This design was run with modified .lib files in place of the original ASAP7 PDK's. Gate delays, capacitances and power were changed (see the excerpt below), so these are not the results of the original ASAP7. The PDK's .lef, .gds and wire RC files are unchanged.

<file path="src/rtl/oled_init_sequencer.sv">
// OLED power-up sequencer: drives the panel reset pulse, then issues a table of
// I2C register writes, optionally reading each back, retrying failed entries.
module oled_init_sequencer #(
  parameter logic [6:0] SLV_ADDR  = 7'b1010100,
  parameter int         NUM_CMDS  = 16,
  parameter int         RST_DELAY = 1500000,
  parameter int         MAX_RETRY = 3,
  parameter int         VERIFY    = 1
) (
  input  logic        sys_clk_i,
  input  logic        sys_rst_i,
  input  logic        start_i,
  output logic [7:0]  tbl_addr_o,
  input  logic [15:0] tbl_data_i,
  output logic        req_o,
  output logic        rnw_o,
  output logic [6:0]  slv_addr_o,
  output logic [7:0]  reg_addr_o,
  output logic [7:0]  wr_data_o,
  input  logic        done_i,
  input  logic        ack_err_i,
  input  logic [7:0]  rd_data_i,
  output logic        oled_rst_o,
  output logic        busy_o,
  output logic        done_o,
  output logic        err_o,
  output logic [7:0]  fail_idx_o
);
  localparam logic [31:0] DLY_LAST  = 32'(RST_DELAY - 1);
  localparam logic [8:0]  IDX_END   = 9'(NUM_CMDS);
  localparam logic [3:0]  RETRY_LIM = 4'(MAX_RETRY);

  typedef enum logic [3:0] {
    S_IDLE, S_RST_PRE, S_RST_LOW, S_RST_POST, S_FETCH, S_WR_REQ, S_WR_WAIT,
    S_RD_REQ, S_RD_WAIT, S_RETRY, S_NEXT, S_DONE, S_FAIL
  } state_e;

  state_e      state_q, state_d;
  logic [31:0] dly_q, dly_d;
  // One bit wider than the table address so NUM_CMDS=256 still terminates.
  logic [8:0]  idx_q, idx_d;
  logic [3:0]  retry_q, retry_d;
  logic [15:0] entry_q, entry_d;
  logic        rnw_q, rnw_d;
  logic [6:0]  slv_q, slv_d;
  logic [7:0]  reg_q, reg_d;
  logic [7:0]  wdat_q, wdat_d;
  logic        done_q, done_d;
  logic        err_q, err_d;
  logic [7:0]  fidx_q, fidx_d;

  always_ff @(posedge sys_clk_i) begin
    if (sys_rst_i) begin
      state_q <= S_IDLE;
      dly_q   <= '0;
      idx_q   <= '0;
      retry_q <= '0;
      entry_q <= '0;
      rnw_q   <= 1'b0;
      slv_q   <= '0;
      reg_q   <= '0;
      wdat_q  <= '0;
      done_q  <= 1'b0;
      err_q   <= 1'b0;
      fidx_q  <= '0;
    end else begin
      state_q <= state_d;
      dly_q   <= dly_d;
      idx_q   <= idx_d;
      retry_q <= retry_d;
      entry_q <= entry_d;
      rnw_q   <= rnw_d;
      slv_q   <= slv_d;
      reg_q   <= reg_d;
      wdat_q  <= wdat_d;
      done_q  <= done_d;
      err_q   <= err_d;
      fidx_q  <= fidx_d;
    end
  end

  always_comb begin
    state_d = state_q;
    dly_d   = dly_q;
    idx_d   = idx_q;
    retry_d = retry_q;
    entry_d = entry_q;
    rnw_d   = rnw_q;
    slv_d   = slv_q;
    reg_d   = reg_q;
    wdat_d  = wdat_q;
    done_d  = done_q;
    err_d   = err_q;
    fidx_d  = fidx_q;
    case (state_q)
      S_IDLE: if (start_i) begin
        state_d = S_RST_PRE;
        dly_d   = '0;
        done_d  = 1'b0;
        err_d   = 1'b0;
        fidx_d  = '0;
      end
      S_RST_PRE, S_RST_LOW, S_RST_POST: begin
        if (dly_q == DLY_LAST) begin
          dly_d = '0;
          case (state_q)
            S_RST_PRE: state_d = S_RST_LOW;
            S_RST_LOW: state_d = S_RST_POST;
            default: begin
              state_d = S_FETCH;
              idx_d   = '0;
            end
          endcase
        end else begin
          dly_d = dly_q + 32'd1;
        end
      end
      S_FETCH: begin
        entry_d = tbl_data_i;
        if (idx_q == IDX_END || tbl_data_i == 16'hFFFF) begin
          state_d = S_DONE;
        end else begin
          state_d = S_WR_REQ;
          retry_d = '0;
        end
      end
      S_WR_REQ:  state_d = S_WR_WAIT;
      S_WR_WAIT: if (done_i) begin
        if (ack_err_i)        state_d = S_RETRY;
        else if (VERIFY != 0) state_d = S_RD_REQ;
        else                  state_d = S_NEXT;
      end
      S_RD_REQ:  state_d = S_RD_WAIT;
      S_RD_WAIT: if (done_i) begin
        if (ack_err_i || rd_data_i != entry_q[7:0]) state_d = S_RETRY;
        else                                         state_d = S_NEXT;
      end
      S_RETRY: begin
        retry_d = retry_q + 4'd1;
        state_d = (retry_d == RETRY_LIM) ? S_FAIL : S_WR_REQ;
      end
      S_NEXT: begin
        idx_d   = idx_q + 9'd1;
        state_d = S_FETCH;
      end
      default: state_d = S_IDLE;
    endcase
    // Request qualifiers are captured on entry so they are valid with req_o and
    // hold until the next request.
    if (state_d == S_WR_REQ) begin
      rnw_d  = 1'b0;
      slv_d  = SLV_ADDR;
      reg_d  = entry_d[15:8];
      wdat_d = entry_d[7:0];
    end
    if (state_d == S_RD_REQ) rnw_d = 1'b1;
    if (state_d == S_DONE) done_d = 1'b1;
    if (state_d == S_FAIL) begin
      err_d  = 1'b1;
      fidx_d = idx_q[7:0];
    end
  end

  assign tbl_addr_o = idx_q[7:0];
  assign req_o      = (state_q == S_WR_REQ) || (state_q == S_RD_REQ);
  assign rnw_o      = rnw_q;
  assign slv_addr_o = slv_q;
  assign reg_addr_o = reg_q;
  assign wr_data_o  = wdat_q;
  assign oled_rst_o = (state_q != S_RST_LOW);
  assign busy_o     = !(state_q inside {S_IDLE, S_DONE, S_FAIL});
  assign done_o     = done_q;
  assign err_o      = err_q;
  assign fail_idx_o = fidx_q;

endmodule

</file>
<file path="config.mk">
export PLATFORM = asap7
export DESIGN_NAME = oled_init_sequencer
export DESIGN_NICKNAME = d
export VERILOG_FILES = /design/src/rtl/oled_init_sequencer.sv
export SDC_FILE = /design/constraint.sdc
export NUM_CORES = 1
export LEC_CHECK = 0
export BC_NLDM_LIB_FILES = /design/modified/asap7sc7p5t_AO_RVT_FF_nldm_211120.lib /design/modified/asap7sc7p5t_INVBUF_RVT_FF_nldm_220122.lib /design/modified/asap7sc7p5t_OA_RVT_FF_nldm_211120.lib /design/modified/asap7sc7p5t_SIMPLE_RVT_FF_nldm_211120.lib /design/modified/asap7sc7p5t_SEQ_RVT_FF_nldm_220123.lib
export BUFFER_PORTS_ARGS = -buffer_cell BUFx2_ASAP7_75t_R
export CORE_MARGIN = 1.2
export CORE_UTILIZATION = 39
export CORNER = BC
export DETAILED_ROUTE_END_ITERATION = 10
export HOLD_SLACK_MARGIN = 15.0
export PLACE_DENSITY = 0.73
export SLEW_MARGIN = 40
export SYNTH_ARGS = -nofsm -noshare
export SYNTH_HDL_FRONTEND = slang
export SYNTH_SLANG_ARGS = --single-unit
</file>
<file path="constraint.sdc">
# times in ps, capacitances in fF
create_clock -name sys_clk_i -period 360 [get_ports sys_clk_i]
set_input_delay 54 -clock sys_clk_i [delete_from_list [all_inputs] [get_ports sys_clk_i]]
set_output_delay 54 -clock sys_clk_i [all_outputs]
set_load 1 [all_outputs]
</file>
<file path="asap7_excerpts/config.mk">
# From asap7/config.mk (excerpt)
# A value set with ?= is a default, which the design's own settings replace.
export DONT_USE_CELLS          = *x1p*_ASAP7* *xp*_ASAP7*
export DONT_USE_CELLS          += SDF* ICG*
export IO_PLACER_H             ?= M4
export IO_PLACER_V             ?= M5
export MIN_ROUTING_LAYER       ?= M2
export MIN_CLK_ROUTING_LAYER   ?= M4
export MAX_ROUTING_LAYER       ?= M7
</file>
<file path="asap7_excerpts/tech.lef">
# From asap7/lef/asap7_tech_1x_201209.lef (excerpt)
LAYER M2
  TYPE ROUTING ;
  DIRECTION HORIZONTAL ;
  WIDTH 0.018 ;
  PITCH 0.045 0.036 ;
END M2
LAYER M3
  TYPE ROUTING ;
  DIRECTION VERTICAL ;
  PITCH 0.036 ;
  WIDTH 0.018 ;
END M3
LAYER M4
  TYPE ROUTING ;
  DIRECTION HORIZONTAL ;
  PITCH 0.048 ;
  WIDTH 0.024 ;
END M4
LAYER M5
  TYPE ROUTING ;
  DIRECTION VERTICAL ;
  PITCH 0.048 ;
  WIDTH 0.024 ;
END M5
LAYER M6
  TYPE ROUTING ;
  DIRECTION HORIZONTAL ;
  PITCH 0.064 ;
  WIDTH 0.032 ;
END M6
LAYER M7
  TYPE ROUTING ;
  DIRECTION VERTICAL ;
  PITCH 0.064 ;
  WIDTH 0.032 ;
  TYPE ROUTING ;
  DIRECTION VERTICAL ;
END M7
# From asap7/lef/asap7sc7p5t_28_R_1x_220121a.lef (excerpt)
SITE asap7sc7p5t
  CLASS CORE ;
  SIZE 0.054 BY 0.270 ;
END asap7sc7p5t
</file>
<file path="asap7_excerpts/setRC.tcl">
# From asap7/setRC.tcl (excerpt)
# kohm/um and fF/um, for estimates until the routed wires are extracted.
set_layer_rc -layer M2 -resistance 4.62311E-02 -capacitance 1.84542E-01
set_layer_rc -layer M3 -resistance 3.63251E-02 -capacitance 1.53955E-01
set_layer_rc -layer M4 -resistance 2.03083E-02 -capacitance 1.89434E-01
set_layer_rc -layer M5 -resistance 1.93005E-02 -capacitance 1.71593E-01
set_layer_rc -layer M6 -resistance 1.18619E-02 -capacitance 1.76146E-01
set_layer_rc -layer M7 -resistance 1.25311E-02 -capacitance 1.47030E-01
set_wire_rc -signal -resistance 3.23151E-02 -capacitance 1.73323E-01
set_wire_rc -clock -resistance 5.13971E-02 -capacitance 1.44549E-01
</file>
<file path="asap7_excerpts/modified/cells.lib">
/* modified .lib: these are not the original PDK's values */
/* An excerpt, not the whole library; the values are the modified ones that the flow read. Cells:
   for some kinds of gate, the type with the most instances after synthesis of the first run. It
   also covers part of the worst setup path after layout of the first run. Some of that path's arcs
   have their delay table, with only the index points near the path's slews and loads. Further
   tables are examples, with their first few index points only. All files have the units and
   conditions of the first. Everything else is left out. */
/* /design/modified/asap7sc7p5t_AO_RVT_FF_nldm_211120.lib (modified) */
library (asap7sc7p5t_AO_RVT_FF_nldm_211120) {
  delay_model : table_lookup;
  capacitive_load_unit (1,ff);
  leakage_power_unit : "1pW";
  time_unit : "1ps";
  voltage_unit : "1V";
  input_threshold_pct_fall : 50;
  input_threshold_pct_rise : 50;
  nom_voltage : 0.77;
  output_threshold_pct_fall : 50;
  output_threshold_pct_rise : 50;
  slew_lower_threshold_pct_fall : 10;
  slew_lower_threshold_pct_rise : 10;
  slew_upper_threshold_pct_fall : 90;
  slew_upper_threshold_pct_rise : 90;
  lu_table_template (delay_template_7x7_x1) {
    variable_1 : input_net_transition;
    variable_2 : total_output_net_capacitance;
  }
  cell (AO21x1_ASAP7_75t_R) {
    area : 0.08748;
    leakage_power () {
      value : 94.3174;
    }
    pin (Y) {
      direction : output;
      function : "(A1 * A2) + (B)";
      timing () {
        related_pin : "A1";
        timing_sense : positive_unate;
        timing_type : combinational;
        cell_rise (delay_template_7x7_x1) {
          index_1 ("10, 20, 40, 80");
          index_2 ("0.72, 1.44");
          values ( \
            "11.0726, 12.9826", \
            "12.2912, 14.2362", \
            "13.9791, 15.9485", \
            "16.3119, 18.3377" \
          );
        }
      }
    }
    pin (A1) {
      direction : input;
      capacitance : 0.589008;
    }
    pin (A2) {
      direction : input;
      capacitance : 0.602464;
    }
    pin (B) {
      direction : input;
      capacitance : 0.60274;
    }
  }
}
/* /design/modified/asap7sc7p5t_INVBUF_RVT_FF_nldm_220122.lib (modified) */
library (asap7sc7p5t_INVBUF_RVT_FF_nldm_211120) {
  lu_table_template (delay_template_7x7_x1) {
    variable_1 : input_net_transition;
    variable_2 : total_output_net_capacitance;
  }
  power_lut_template (power_template_7x7_x1) {
    variable_1 : input_transition_time;
    variable_2 : total_output_net_capacitance;
  }
  cell (BUFx2_ASAP7_75t_R) {
    area : 0.0729;
    leakage_power () {
      value : 48.708;
    }
    pin (Y) {
      direction : output;
      function : "A";
      internal_power () {
        related_pin : "A";
        rise_power (power_template_7x7_x1) {
          index_1 ("5, 10, 20");
          index_2 ("1.44, 2.88, 5.76");
          values ( \
            "0.245585, 0.256792, 0.268687", \
            "0.238234, 0.247992, 0.259316", \
            "0.231992, 0.23881, 0.244876" \
          );
        }
      }
    }
    pin (A) {
      direction : input;
      capacitance : 0.530879;
    }
  }
  cell (BUFx3_ASAP7_75t_R) {
    area : 0.08748;
    pin (Y) {
      direction : output;
      function : "A";
      timing () {
        related_pin : "A";
        timing_sense : positive_unate;
        timing_type : combinational;
        cell_rise (delay_template_7x7_x1) {
          index_1 ("40, 80, 160");
          index_2 ("2.88, 5.76");
          values ( \
            "30.8476, 35.1283", \
            "37.7525, 42.1486", \
            "46.4321, 51.1823" \
          );
        }
      }
    }
    pin (A) {
      direction : input;
      capacitance : 0.638032;
    }
  }
  cell (INVx1_ASAP7_75t_R) {
    area : 0.04374;
    leakage_power () {
      value : 17.2866;
    }
    pin (Y) {
      direction : output;
      function : "!A";
      timing () {
        related_pin : "A";
        timing_sense : negative_unate;
        timing_type : combinational;
        cell_rise (delay_template_7x7_x1) {
          index_1 ("5, 10, 20");
          index_2 ("0.72, 1.44");
          values ( \
            "5.92027, 8.17137", \
            "7.60503, 10.0883", \
            "9.98929, 13.2878" \
          );
        }
      }
    }
    pin (A) {
      direction : input;
      capacitance : 0.731576;
    }
  }
}
/* /design/modified/asap7sc7p5t_OA_RVT_FF_nldm_211120.lib (modified) */
library (asap7sc7p5t_OA_RVT_FF_nldm_211120) {
  lu_table_template (delay_template_7x7_x1) {
    variable_1 : input_net_transition;
    variable_2 : total_output_net_capacitance;
  }
  cell (OA211x2_ASAP7_75t_R) {
    area : 0.11664;
    leakage_power () {
      value : 119.758;
    }
    pin (Y) {
      direction : output;
      function : "(A1 * B * C) + (A2 * B * C)";
    }
    pin (A1) {
      direction : input;
      capacitance : 0.438344;
    }
    pin (A2) {
      direction : input;
      capacitance : 0.462039;
    }
    pin (B) {
      direction : input;
      capacitance : 0.353984;
    }
    pin (C) {
      direction : input;
      capacitance : 0.362281;
    }
  }
  cell (OA31x2_ASAP7_75t_R) {
    area : 0.2187;
    pin (Y) {
      direction : output;
      function : "(A1 * B1) + (A2 * B1) + (A3 * B1)";
      timing () {
        related_pin : "A2";
        timing_sense : positive_unate;
        timing_type : combinational;
        cell_fall (delay_template_7x7_x1) {
          index_1 ("10, 20, 40");
          index_2 ("11.52, 23.04");
          values ( \
            "27.8717, 39.7573", \
            "29.6912, 41.5628", \
            "32.7788, 44.7277" \
          );
        }
      }
    }
    pin (A1) {
      direction : input;
      capacitance : 0.791256;
    }
    pin (A2) {
      direction : input;
      capacitance : 0.794744;
    }
    pin (A3) {
      direction : input;
      capacitance : 0.938539;
    }
    pin (B1) {
      direction : input;
      capacitance : 0.450493;
    }
  }
}
/* /design/modified/asap7sc7p5t_SIMPLE_RVT_FF_nldm_211120.lib (modified) */
library (asap7sc7p5t_SIMPLE_RVT_FF_nldm_250407) {
  lu_table_template (delay_template_7x7) {
    variable_1 : input_net_transition;
    variable_2 : total_output_net_capacitance;
  }
  power_lut_template (power_template_7x7) {
    variable_1 : input_transition_time;
    variable_2 : total_output_net_capacitance;
  }
  cell (AND2x2_ASAP7_75t_R) {
    area : 0.08748;
    cell_leakage_power : 91.3895;
    leakage_power () {
      value : 91.3895;
    }
    pin (Y) {
      direction : output;
      function : "(A * B)";
    }
    pin (A) {
      direction : input;
      capacitance : 0.446766;
    }
    pin (B) {
      direction : input;
      capacitance : 0.455839;
    }
  }
  cell (AND5x1_ASAP7_75t_R) {
    area : 0.11664;
    pin (Y) {
      direction : output;
      function : "(A * B * C * D * E)";
      timing () {
        related_pin : "E";
        timing_sense : positive_unate;
        timing_type : combinational;
        cell_rise (delay_template_7x7) {
          index_1 ("5, 10, 20");
          index_2 ("5.76, 11.52");
          values ( \
            "59.2632, 81.0641", \
            "60.1392, 81.9381", \
            "61.5257, 83.3235" \
          );
        }
      }
    }
    pin (A) {
      direction : input;
      capacitance : 0.446967;
    }
    pin (B) {
      direction : input;
      capacitance : 0.411621;
    }
    pin (C) {
      direction : input;
      capacitance : 0.410505;
    }
    pin (D) {
      direction : input;
      capacitance : 0.41025;
    }
    pin (E) {
      direction : input;
      capacitance : 0.44272;
    }
  }
  cell (NAND2x1_ASAP7_75t_R) {
    area : 0.08748;
    cell_leakage_power : 83.246;
    leakage_power () {
      value : 83.246;
    }
    pin (Y) {
      direction : output;
      function : "(!A) + (!B)";
      internal_power () {
        related_pin : "B";
        rise_power (power_template_7x7) {
          index_1 ("5, 10, 20");
          index_2 ("0.72, 1.44");
          values ( \
            "0.303021, 0.3313", \
            "0.276373, 0.300908", \
            "0.266952, 0.28163" \
          );
        }
      }
    }
    pin (A) {
      direction : input;
      capacitance : 0.863184;
    }
    pin (B) {
      direction : input;
      capacitance : 0.86444;
    }
  }
  cell (NAND3x2_ASAP7_75t_R) {
    area : 0.2916;
    pin (Y) {
      direction : output;
      function : "(!A) + (!B) + (!C)";
      timing () {
        related_pin : "B";
        timing_sense : negative_unate;
        timing_type : combinational;
        cell_rise (delay_template_7x7) {
          index_1 ("20, 40");
          index_2 ("2.88, 5.76, 11.52");
          values ( \
            "23.3526, 29.1708, 40.3946", \
            "30.8398, 38.0966, 50.2211" \
          );
        }
      }
    }
    pin (A) {
      direction : input;
      capacitance : 2.31288;
    }
    pin (B) {
      direction : input;
      capacitance : 2.25675;
    }
    pin (C) {
      direction : input;
      capacitance : 2.09384;
    }
  }
  cell (NOR2x1_ASAP7_75t_R) {
    area : 0.08748;
    cell_leakage_power : 41.7443;
    leakage_power () {
      value : 41.7443;
    }
    pin (Y) {
      direction : output;
      function : "(!A * !B)";
    }
    pin (A) {
      direction : input;
      capacitance : 1.18749;
    }
    pin (B) {
      direction : input;
      capacitance : 1.20357;
    }
  }
  cell (NOR3x1_ASAP7_75t_R) {
    area : 0.16038;
    pin (Y) {
      direction : output;
      function : "(!A * !B * !C)";
      timing () {
        related_pin : "C";
        timing_sense : negative_unate;
        timing_type : combinational;
        cell_fall (delay_template_7x7) {
          index_1 ("40, 80, 160");
          index_2 ("1.44, 2.88");
          values ( \
            "28.0657, 34.1433", \
            "37.0998, 44.918", \
            "49.7444, 59.7806" \
          );
        }
      }
    }
    pin (A) {
      direction : input;
      capacitance : 1.5644;
    }
    pin (B) {
      direction : input;
      capacitance : 1.52217;
    }
    pin (C) {
      direction : input;
      capacitance : 1.47935;
    }
  }
  cell (OR3x1_ASAP7_75t_R) {
    area : 0.08748;
    cell_leakage_power : 40.7718;
    leakage_power () {
      value : 40.7718;
    }
    pin (Y) {
      direction : output;
      function : "(A) + (B) + (C)";
      timing () {
        related_pin : "A";
        timing_sense : positive_unate;
        timing_type : combinational;
        cell_rise (delay_template_7x7) {
          index_1 ("5, 10, 20");
          index_2 ("0.72, 1.44, 2.88");
          values ( \
            "9.08683, 10.9802, 14.5289", \
            "10.3669, 12.2626, 15.8182", \
            "12.1154, 14.0384, 17.6426" \
          );
        }
      }
    }
    pin (A) {
      direction : input;
      capacitance : 0.673306;
    }
    pin (B) {
      direction : input;
      capacitance : 0.631583;
    }
    pin (C) {
      direction : input;
      capacitance : 0.665656;
    }
  }
  cell (TIELOx1_ASAP7_75t_R) {
    area : 0.04374;
    cell_leakage_power : 1.36621;
    leakage_power () {
      value : 1.36621;
    }
    pin (L) {
      direction : output;
      function : "0";
    }
  }
  cell (XOR2x2_ASAP7_75t_R) {
    area : 0.16038;
    cell_leakage_power : 159.297;
    leakage_power () {
      value : 159.297;
    }
    pin (Y) {
      direction : output;
      function : "(A * !B) + (!A * B)";
      timing () {
        related_pin : "A";
        timing_sense : non_unate;
        timing_type : combinational;
        cell_rise (delay_template_7x7) {
          index_1 ("5, 10, 20");
          index_2 ("1.44, 2.88");
          values ( \
            "21.5932, 24.0099", \
            "22.9649, 25.3854", \
            "25.3503, 27.7729" \
          );
        }
      }
    }
    pin (A) {
      direction : input;
      capacitance : 0.836494;
    }
    pin (B) {
      direction : input;
      capacitance : 0.908662;
    }
  }
}
/* /design/modified/asap7sc7p5t_SEQ_RVT_FF_nldm_220123.lib (modified) */
library (asap7sc7p5t_SEQ_RVT_FF_nldm_220123) {
  lu_table_template (delay_template_7x7) {
    variable_1 : input_net_transition;
    variable_2 : total_output_net_capacitance;
  }
  power_lut_template (passive_power_template_7x1) {
    variable_1 : input_transition_time;
  }
  cell (DFFHQNx1_ASAP7_75t_R) {
    area : 0.2916;
    leakage_power () {
      value : 102.475;
    }
    pin (QN) {
      direction : output;
      function : "IQN";
      timing () {
        related_pin : "CLK";
        timing_sense : non_unate;
        timing_type : rising_edge;
        cell_rise (delay_template_7x7) {
          index_1 ("20, 40");
          index_2 ("1.44, 2.88");
          values ( \
            "61.8375, 70.006", \
            "67.4053, 75.571" \
          );
        }
      }
    }
    pin (CLK) {
      direction : input;
      capacitance : 0.50635;
      internal_power () {
        when : "(!D * !QN)";
        fall_power (passive_power_template_7x1) {
          index_1 ("5, 10");
          values ( \
            "0.970818, 0.962981" \
          );
        }
      }
    }
    pin (D) {
      direction : input;
      capacitance : 0.602709;
    }
    ff (IQN,IQNN) {
      clocked_on : "CLK";
      next_state : "!D";
    }
  }
}
</file>
(results with the modified .lib)
* After elaboration in Yosys (flattened, before gate mapping)
Cells that the tools add are included.
Storage, ports and cells: register bits 93, input port bits 29, output and inout bits 45, logic and storage cells 90
Operators by class: add/sub/neg operators 3, eq/ne operators 26, muxes and demuxes 28, reductions and logical operators 21
Operators by type and width (number):
- 32-bit two-way mux | 2
- 32-bit one-hot mux with 2 select lines | 1
- 4-bit one-hot mux with 9 select lines | 1
- 32-bit by 1-bit adder with 32-bit output, second input constant | 1
- 32-bit by 21-bit equality test with 1-bit output, second input constant | 1
- 4-bit two-way mux | 8
- 4-bit equality test, second input constant | 7
- 4-bit by 3-bit equality test with 1-bit output, second input constant | 6
- 8-bit two-way mux | 3
- 9-bit two-way mux | 2
- 9-bit one-hot mux with 2 select lines | 1
- 16-bit equality test, second input constant | 1
- 16-bit two-way mux | 1
- 2-bit nonzero test | 8
- 4-bit by 2-bit equality test with 1-bit output, second input constant | 3
- 9-bit by 1-bit adder with 9-bit output, second input constant | 1
- 9-bit by 5-bit equality test with 1-bit output, second input constant | 1
- 2-bit != test, second input constant | 4
- 8-bit != test | 1
- 4-bit one-hot mux with 2 select lines | 1
- 2-bit AND reduction | 4
- 1-bit two-way mux | 6
- 3-bit one-hot mux with 2 select lines | 1
- 4-bit by 1-bit adder with 4-bit output, second input constant | 1
- other kinds (10) | 12

* Depth between registers and ports, before layout
Gate-level depths: netlist of the first run.
word-level depth 8, gate-level depth with buffers 11, depth with buffers taken out 7

* Worst setup path after synthesis of the first run
Ideal clock, no wire load.
path kind reg2reg, start register dly_q[10], end register reg_q[0] (netlist: reg_addr_o[0]), library setup time 22.4 ps, data arrival time 326.6 ps, data required time 337.6 ps, slack 11.0 ps, cell stages (with the launch flop) 11, path buffers 3, period minus slack after synthesis 349.0 ps, path through DFFHQNx1 -> AND4x1 -> AND5x1 -> AND4x1 -> BUFx6f -> NOR2x1 -> OA211x2 -> BUFx6f -> NAND3x2 -> BUFx6f -> AO21x2
Between the ends: cells in the longest elaborated chain, start to end 4
Ends and longest elaborated chain:
- start: declaration | line 39 | logic [31:0] dly_q, dly_d;
- start signal: assignment | line 68 | dly_q <= dly_d;
- 32-bit by 21-bit equality test with 1-bit output | line 104 | if (dly_q == DLY_LAST) begin
- 4-bit two-way mux | line 104
- 4-bit one-hot mux with 9 select lines | line 95 | case (state_q)
- 4-bit by 3-bit equality test with 1-bit output | line 150 | if (state_d == S_WR_REQ) begin
- end signal: assignment | line 74 | reg_q <= reg_d;
- end: declaration | line 46 | logic [7:0] reg_q, reg_d;
No other way between the ends. A chain may end at the register's enable or synchronous reset.

* Final worst setup path of the first run
start register dly_q[31], end register wdat_q[5] (netlist: wr_data_o[5])
Between the ends: cells in the longest elaborated chain, start to end 4
Ends and longest elaborated chain:
- 32-bit by 21-bit equality test with 1-bit output | line 104
- 4-bit two-way mux | line 104
- 4-bit one-hot mux with 9 select lines | line 95
- 4-bit by 3-bit equality test with 1-bit output | line 150
- end signal: assignment | line 75 | wdat_q <= wdat_d;
- end: declaration | line 47 | logic [7:0] wdat_q, wdat_d;
No other way between the ends.

* Cells and area after synthesis of the first run, for the excerpt's cell types
Cells by type:
- DFFHQNx1 | number 93, area of all instances 27.119 um^2
- INVx1 | number 63, area of all instances 2.756 um^2
- BUFx2 | number 60, area of all instances 4.374 um^2
- NAND2x1 | number 39, area of all instances 3.412 um^2
- NOR2x1 | number 36, area of all instances 3.149 um^2
- OR3x1 | number 31, area of all instances 2.712 um^2
- AND2x2 | number 30, area of all instances 2.624 um^2
- OA211x2 | number 23, area of all instances 2.683 um^2
- AO21x1 | number 23, area of all instances 2.012 um^2
- XOR2x2 | number 10, area of all instances 1.604 um^2
- AND5x1 | number 7, area of all instances 0.816 um^2
- BUFx3 | number 5, area of all instances 0.437 um^2
- NOR3x1 | number 3, area of all instances 0.481 um^2
- NAND3x2 | number 1, area of all instances 0.292 um^2
- OA31x2 | number 1, area of all instances 0.219 um^2
- TIELOx1 | number 1, area of all instances 0.044 um^2
- other types (20) | number 169, area of all instances 18.896 um^2
- total | number 595, area of all instances 73.629 um^2

* Worst setup path after layout of the first run, arc by arc
Extracted parasitics: loads include the wires, and delays are computed at the effective capacitance, not at the whole load.
Launch: path kind reg2reg, launch clock arrival 72.8 ps
Arcs:
- DFFHQNx1 | timing arc CLK to QN, edge in and out rise to rise, wire delay to the input 0.0 ps, input transition 28.1 ps, load 2.33 fF, cell delay 69.1 ps, output arrival 141.8 ps
- AND4x1 | timing arc C to Y, edge in and out rise to rise, wire delay to the input 0.1 ps, input transition 34.3 ps, load 0.54 fF, cell delay 33.2 ps, output arrival 175.1 ps
- AND5x1 | timing arc E to Y, edge in and out rise to rise, wire delay to the input 0.0 ps, input transition 13.0 ps, load 1.89 fF, cell delay 45.8 ps, output arrival 221.0 ps
- AND4x1 | timing arc C to Y, edge in and out rise to rise, wire delay to the input 0.2 ps, input transition 26.2 ps, load 4.03 fF, cell delay 48.0 ps, output arrival 269.3 ps
- NOR3x1 | timing arc C to Y, edge in and out rise to fall, wire delay to the input 0.5 ps, input transition 42.2 ps, load 1.63 fF, cell delay 29.4 ps, output arrival 299.2 ps
- OA31x2 | timing arc A2 to Y, edge in and out fall to fall, wire delay to the input 0.1 ps, input transition 36.5 ps, load 12.89 fF, cell delay 32.5 ps, output arrival 331.8 ps
- NAND3x2 | timing arc B to Y, edge in and out fall to rise, wire delay to the input 1.8 ps, input transition 35.3 ps, load 4.62 fF, cell delay 33.2 ps, output arrival 366.7 ps
- BUFx3 | timing arc A to Y, edge in and out rise to rise, wire delay to the input 0.4 ps, input transition 43.7 ps, load 4.58 fF, cell delay 33.7 ps, output arrival 400.8 ps
- AO21x1 | timing arc A1 to Y, edge in and out rise to rise, wire delay to the input 0.9 ps, input transition 20.2 ps, load 0.85 fF, cell delay 12.7 ps, output arrival 414.3 ps
End of the path: data arrival time 414.3 ps, data required time 423.6 ps, slack 9.2 ps

(results with the modified .lib)
==> flow_summary_export.csv, run 1 <==
group,metric,value,unit
clock_tree,path_clk_slew,31,ps
placed_design,portBuffers,69,
timing,clock_skew,6.14,ps
global_route,grt_pass1_vias,5137,
timing,fin_crit_sh,97.4,%
timing,setup_slack,9.22,ps
synth,synth.avg_cell_area,0.124,um^2
die,die_width,16.1,um
setup_path,cp-start-kind,"flip-flop",
layout,antenna_cells,0,
synth,synth_area,73.6,um^2
pwr,ir_drop,2880,uV
layout,nets,714,
routing,wl_per_cell,1.89,um
timing,setup_violations,0,
layout,mostFrequentLayoutCells,"BUFx2, DFFHQNx1, INVx1",
die,dieArea,261,um^2
placed_design,place_congestion,0.575,
synth,syn_inst,595,
routing,ant_nets,0,
clock_tree,tritoncts,"done",
timing,finalHoldViolCount,0,
routing,drc_errors,0,
routing,via_count,5450,
global_route,track_usage,6.93,%
clock_tree,cts.path.max_buffers,2,
global_route,grt_max_degree,39,
timing,tightest_slew,120,ps
synth,yosys-top-cells-area,"DFFHQNx1, BUFx2, NAND2x1",
timing,fin_crit,351,ps
synth,yosysUniqueCellTypes,36,
setup_path,end_kind,"flip-flop",
layout,drive_gt1_share,39.0,%
clock_tree,cts_root_buf,"BUFx4",
setup_path,required,424,ps
synth,yosysTopAreaCell,"DFFHQNx1",
setup_path,crit_arrival,414,ps
clock_tree,clk_latency,75,ps
timing,relSlewSlack,62.4,%
routing,wl_m4,106,um
die,die_h,16.1,um
clock_tree,cts_buffers,9,
synth,yosysSeqAreaShare,36.8,%
global_route,grt_pass1_wl,2400,um
die,io_pins,74,
pwr,p_leak,0.0439,uW
die,rows,50,
layout,fin_cells,790,
synth,synth_seq_cells,93,
run_status,outcome,"finished, final reports clean",
timing,max_freq,2850,MHz
pwr,power_density,10000,nW/um^2
routing,totalWireLength,1490,um
setup_path,worstSetupPathType,"flip-flop to flip-flop",
placed_design,dpl_worst_slack,4.50,ps
layout,area_growth,14.8,%
routing,routed_via_density,6.90,
placed_design,dp_hpwl,1120,um
routing,drt_first_pass_iters,4,
layout,layout_commonest_cell,"BUFx2",
placed_design,place_inst,738,
timing,slew_viol_final,0,
routing,drt_iter0_markers,104,
clock_tree,htreeDepth,3,
setup_path,crit_path_max_fanout,18,
routing,wl_m3,746,um
synth,yosys_warnings,1,
clock_tree,cts.sinks,93,
die,core,184,um^2
die,start_util,39.9,%
routing,wl_m2,578,um
min_path,hold_path.class,"input port to flip-flop",
global_route,overflow,0,
flow_run,cap_violations,0,
synth,synth_top_area_share,36.8,%
-- per-stage QoR --
stage	total power [uW]	TNS (ps)	util [%]	hold slack [ps]	area (um^2)
final	849	0	45.8	20.1	84.5
after global placement	589	0	43.3	53.5	79.9
after detailed placement	590	0	43.3	51.2	79.9
after global routing	863	-2.14	45.8	19.2	84.5
after floorplan	576	0	-	48.2	73.8
after CTS	849	0	45.6	15.8	84.2
-- layout make-up --
class / count / area (um^2)
flip-flops and latches: 93 / 27.1
inverters: 63 / 2.76
fillers: 891 / 99.9
multi-input cells: 369 / 38.3
clock inverters: 3 / 0.262
well taps: 100 / 2.92
repair buffers: 145 / 11.3
tie cells: 4 / 0.175
clock buffers: 13 / 1.66
-- metal layers --
metal / up-vias / share of wire, % / GRT usage (%)
M7: - / 0 / 0
M6: 0 / 0 / 0
M5: 2 / 4.2 / 2.46
M4: 82 / 7.1 / 1.81
M2: 2877 / 39 / 15.2
M3: 294 / 50 / 14.2
M1: 2195 / - / -
-- cell families (layout without fill, tap and decap cells) --
kind of cell / count (synthesis) / count (layout) / synth area share [%]
buf+inv: 132 / 224 / 11.0
other cells: 1 / 4 / 0.0594
simple gates: 233 / 233 / 30.0
flops: 93 / 93 / 36.8
xor+xnor: 14 / 14 / 3.05
compound gates: 122 / 122 / 19.0
-- path summary, 6_finish.rpt --
| check | from | endpoint | slack, ps | depth (start not counted) |
|---|---|---|---|---|
| setup reg to reg | dly_q[31]$_SDFFE_PP0P_ | wr_data_o[5]$_SDFFE_PP0P_ | 9 | 8 |
| hold reg to reg | slv_addr_o[2]$_SDFFE_PP0P_ | slv_addr_o[2]$_SDFFE_PP0P_ | 53 | 1 |
| hold / removal | sys_rst_i | retry_q[3]$_SDFFE_PP0P_ | 20 | 3 |
| setup / recovery | dly_q[31]$_SDFFE_PP0P_ | wr_data_o[5]$_SDFFE_PP0P_ | 9 | 8 |
-- cells in the mapped netlist --
cell type,number
BUFx6f,3
XOR2x2,10
OA31x2,1
XNOR2x2,4
BUFx4f,1
AO21x2,9
NOR3x1,3
AO21x1,23
AO22x1,2
OR5x1,7
AND5x1,7
NOR2x1,36
AOI21x1,16
DFFHQNx1,93
INVx1,63
AOI22x1,1
OR2x2,14
OAI22x1,8
BUFx3,5
OAI21x1,15
AND3x1,17
OA21x2,14
TIELOx1,1
AND5x2,1
NAND3x2,1
OR3x1,31
OR4x1,18
NAND2x1,39
BUFx2,60
AO32x1,3
AND2x2,30
AO221x1,1
OA211x2,23
OA222x2,1
AOI211x1,5
AND4x1,29
-- power by group --
group | internal (uW) | total [uW] | switching, uW | leakage, uW
Sequential | 515 | 516 | 0.573 | 0.0104
Clock | 135 | 272 | 137 | 0.000865
Combinational | 31.1 | 61.2 | 30.1 | 0.0326
Total | 681 | 849 | 168 | 0.0439
-- state kept, by name, indices dropped and copies added (netlist names) --
register    count
slv_addr_o      1
rnw_o           1
entry_q        16
fail_idx_o      8
done_o          1
reg_addr_o      8
wr_data_o       8
err_o           1
dly_q          32
retry_q         4
idx_q           9
state_q         4
-- critical path, cell delays in order, from the launching register on --
cell and delay [ps]:
DFFHQNx1 69, AND4x1 33, AND5x1 46, AND4x1 48, NOR3x1 29, OA31x2 32, NAND3x2 33, BUFx3 34
AO21x1 13
-- repair_timing --
| item | CTS | global route |
|---|---|---|
| gates resized for setup | 0 | 0 |
| endpoints found under the setup margin | 0 | 1 |
| hold endpoints to repair | 16 | 1 |
| hold buffers | 32 | 1 |
| setup buffers | 0 | 3 |
(Power assumes the default switching activity.)
==> inputs of run 2 (changes only) <==
--- a/config.mk
+++ b/config.mk
@@ -12,7 +12,7 @@
 export CORNER = BC
 export DETAILED_ROUTE_END_ITERATION = 10
 export HOLD_SLACK_MARGIN = 15.0
-export PLACE_DENSITY = 0.73
+export PLACE_DENSITY = 0.6
 export SLEW_MARGIN = 40
 export SYNTH_ARGS = -nofsm -noshare
 export SYNTH_HDL_FRONTEND = slang
==> constraint.sdc (replaced) <==
# times in ps, capacitances in fF
create_clock -name sys_clk_i -period 445 [get_ports sys_clk_i]
set_input_delay 66.75 -clock sys_clk_i [delete_from_list [all_inputs] [get_ports sys_clk_i]]
set_output_delay 66.75 -clock sys_clk_i [all_outputs]
set_load 1 [all_outputs]
(results with the modified .lib)
==> run 2 against run 1 <==
Net effect: via count fell by 4.8%; total power fell by 16%; core utilization fell by 2.2 points; die area did not move; first-iteration DRC count rose by 27%; critical endpoint is now rnw_o$_SDFFE_PP0P_; largest cell class unchanged; largest power group unchanged.
==> flow_summary_export.csv, run 2 (synthesis results as in run 1) <==
group,metric,value,unit
placed_design,portBuffers,69,
global_route,grt_pass1_wl,2340,um
layout,layout_commonest_cell,"DFFHQNx1",
layout,area_growth,9.29,%
clock_tree,cts_setup_buffers,0,
clock_tree,post_cts_resized,0,
layout,largest_reg_flops,32,
placed_design,dp_hpwl,1060,um
flow_run,cap_violations,0,
layout,largest_register,"dly_q",
timing,fin_crit,391,ps
die,core,184,um^2
layout,antenna_cells,0,
routing,totalWireLength,1460,um
timing,slew_viol_final,0,
run_status,outcome,"finished, final reports clean",
pwr,power_density,8840,nW/um^2
layout,final_util,43.6,%
setup_path,crit_path_max_fanout,18,
pwr,ir_drop,3290,uV
global_route,overflow,0,
die,rows,50,
timing,relSlewSlack,42.3,%
routing,routed_via_density,7.04,
clock_tree,cts.path.max_buffers,2,
clock_tree,htreeDepth,3,
layout,nFillCells,933,
setup_path,end_kind,"flip-flop",
die,die_h,16.1,um
routing,drt_first_pass_iters,4,
clock_tree,path_clk_slew,32,ps
timing,finalHoldViolCount,0,
routing,via_count,5189,
die,io_pins,74,
setup_path,worstSetupPathType,"flip-flop to flip-flop",
global_route,track_usage,6.76,%
timing,setup_violations,0,
timing,rsz0062_at_grt,"no",
global_route,grt_pass1_vias,4828,
clock_tree,clk_latency,76,ps
routing,drc_errors,0,
layout,regArea,27.1,um^2
pwr,p_leak,0.0407,uW
timing,max_freq,2560,MHz
setup_path,crit_arrival,451,ps
clock_tree,tritoncts,"done",
setup_path,required,506,ps
min_path,hold_path.class,"input port to flip-flop",
routing,ant_nets,0,
clock_tree,cts.sinks,93,
die,dieArea,261,um^2
timing,fin_tns_setup,0,ps
routing,drt_iter0_markers,132,
routing,wl_per_cell,1.98,um
clock_tree,ctsHoldBuffers,16,
timing,clock_skew,6.89,ps
layout,top_regs,"dly_q (32), entry_q (16), idx_q (9)",
layout,drive_gt1_share,33.9,%
layout,mostFrequentLayoutCells,"DFFHQNx1, BUFx2, INVx1",
timing,tightest_slew,185,ps
clock_tree,cts_buffers,9,
global_route,grt_max_degree,40,
layout,nets,661,
timing,fin_crit_sh,87.8,%
die,start_util,39.9,%
die,die_width,16.1,um
layout,multi_input_area,38.3,um^2
placed_design,place_congestion,0.556,
clock_tree,cts_root_buf,"BUFx4",
setup_path,cp-start-kind,"flip-flop",
[run 2: cell count changes in the layout (fill, tap and decap cells not counted), sizes merged]
cell,before,now
INV,66,67
BUF,158,104
[run 2: metrics by stage]
stage,cells,hold slack [ps],setup slack [ps],power [uW],instance area (um^2)
final,737,25.4,54.3,712,80.5
after global routing,737,21.5,46.4,726,80.5
after floorplan,598,48.2,96.0,466,73.8
after global placement,703,51.1,69.4,475,76.8
after detailed placement,703,50.3,63.9,475,76.8
after CTS,735,23.4,57.9,714,80.2
[run 2: worst max-delay path: stages (launching register included)]
cell,delay (ps)
DFFHQNx1,79
AND4x1,40
AND5x1,45
AND4x1,55
NOR3x1,33
OA31x2,31
NAND3x2,55
AND3x1,32
[run 2: area by class of cell]
type	instances	area share (%)
Clock buffer	12	2.32
Timing Repair Buffer	92	8.61
Clock inverter	4	0.453
Inverter	63	3.42
Multi-Input combinational cell	369	47.7
Tie cell	4	0.217
Tap cell	100	3.62
Sequential cell	93	33.7
[run 2: where the power goes]
part           switching, uW  internal, uW  total, uW
registers               1.04           417        418
logic                   22.9          21.7       44.6
clock network            115           134        249
[run 2: path summary, 6_finish.rpt]
kind,startpoint,to,slack (ps),cells past startpoint
worst min register to register,slv_addr_o[2]$_SDFFE_PP0P_,slv_addr_o[2]$_SDFFE_PP0P_,53,1
worst min-delay path,tbl_data_i[5],entry_q[5]$_SDFF_PP0_,25,3
worst max register to register,dly_q[10]$_SDFFE_PP0P_,rnw_o$_SDFFE_PP0P_,54,7
worst max-delay path,dly_q[10]$_SDFFE_PP0P_,rnw_o$_SDFFE_PP0P_,54,7
[run 2: per-layer routing]
layer	wire, um	up-vias	global-route usage (%)	share of wire (%)
M7	0	-	0	0
M6	0	0	0	0
M1	-	2088	-	-
M3	701	236	13.2	48
M4	85	53	2.18	5.8
M2	616	2812	15.6	42
M5	54	0	1.85	3.7
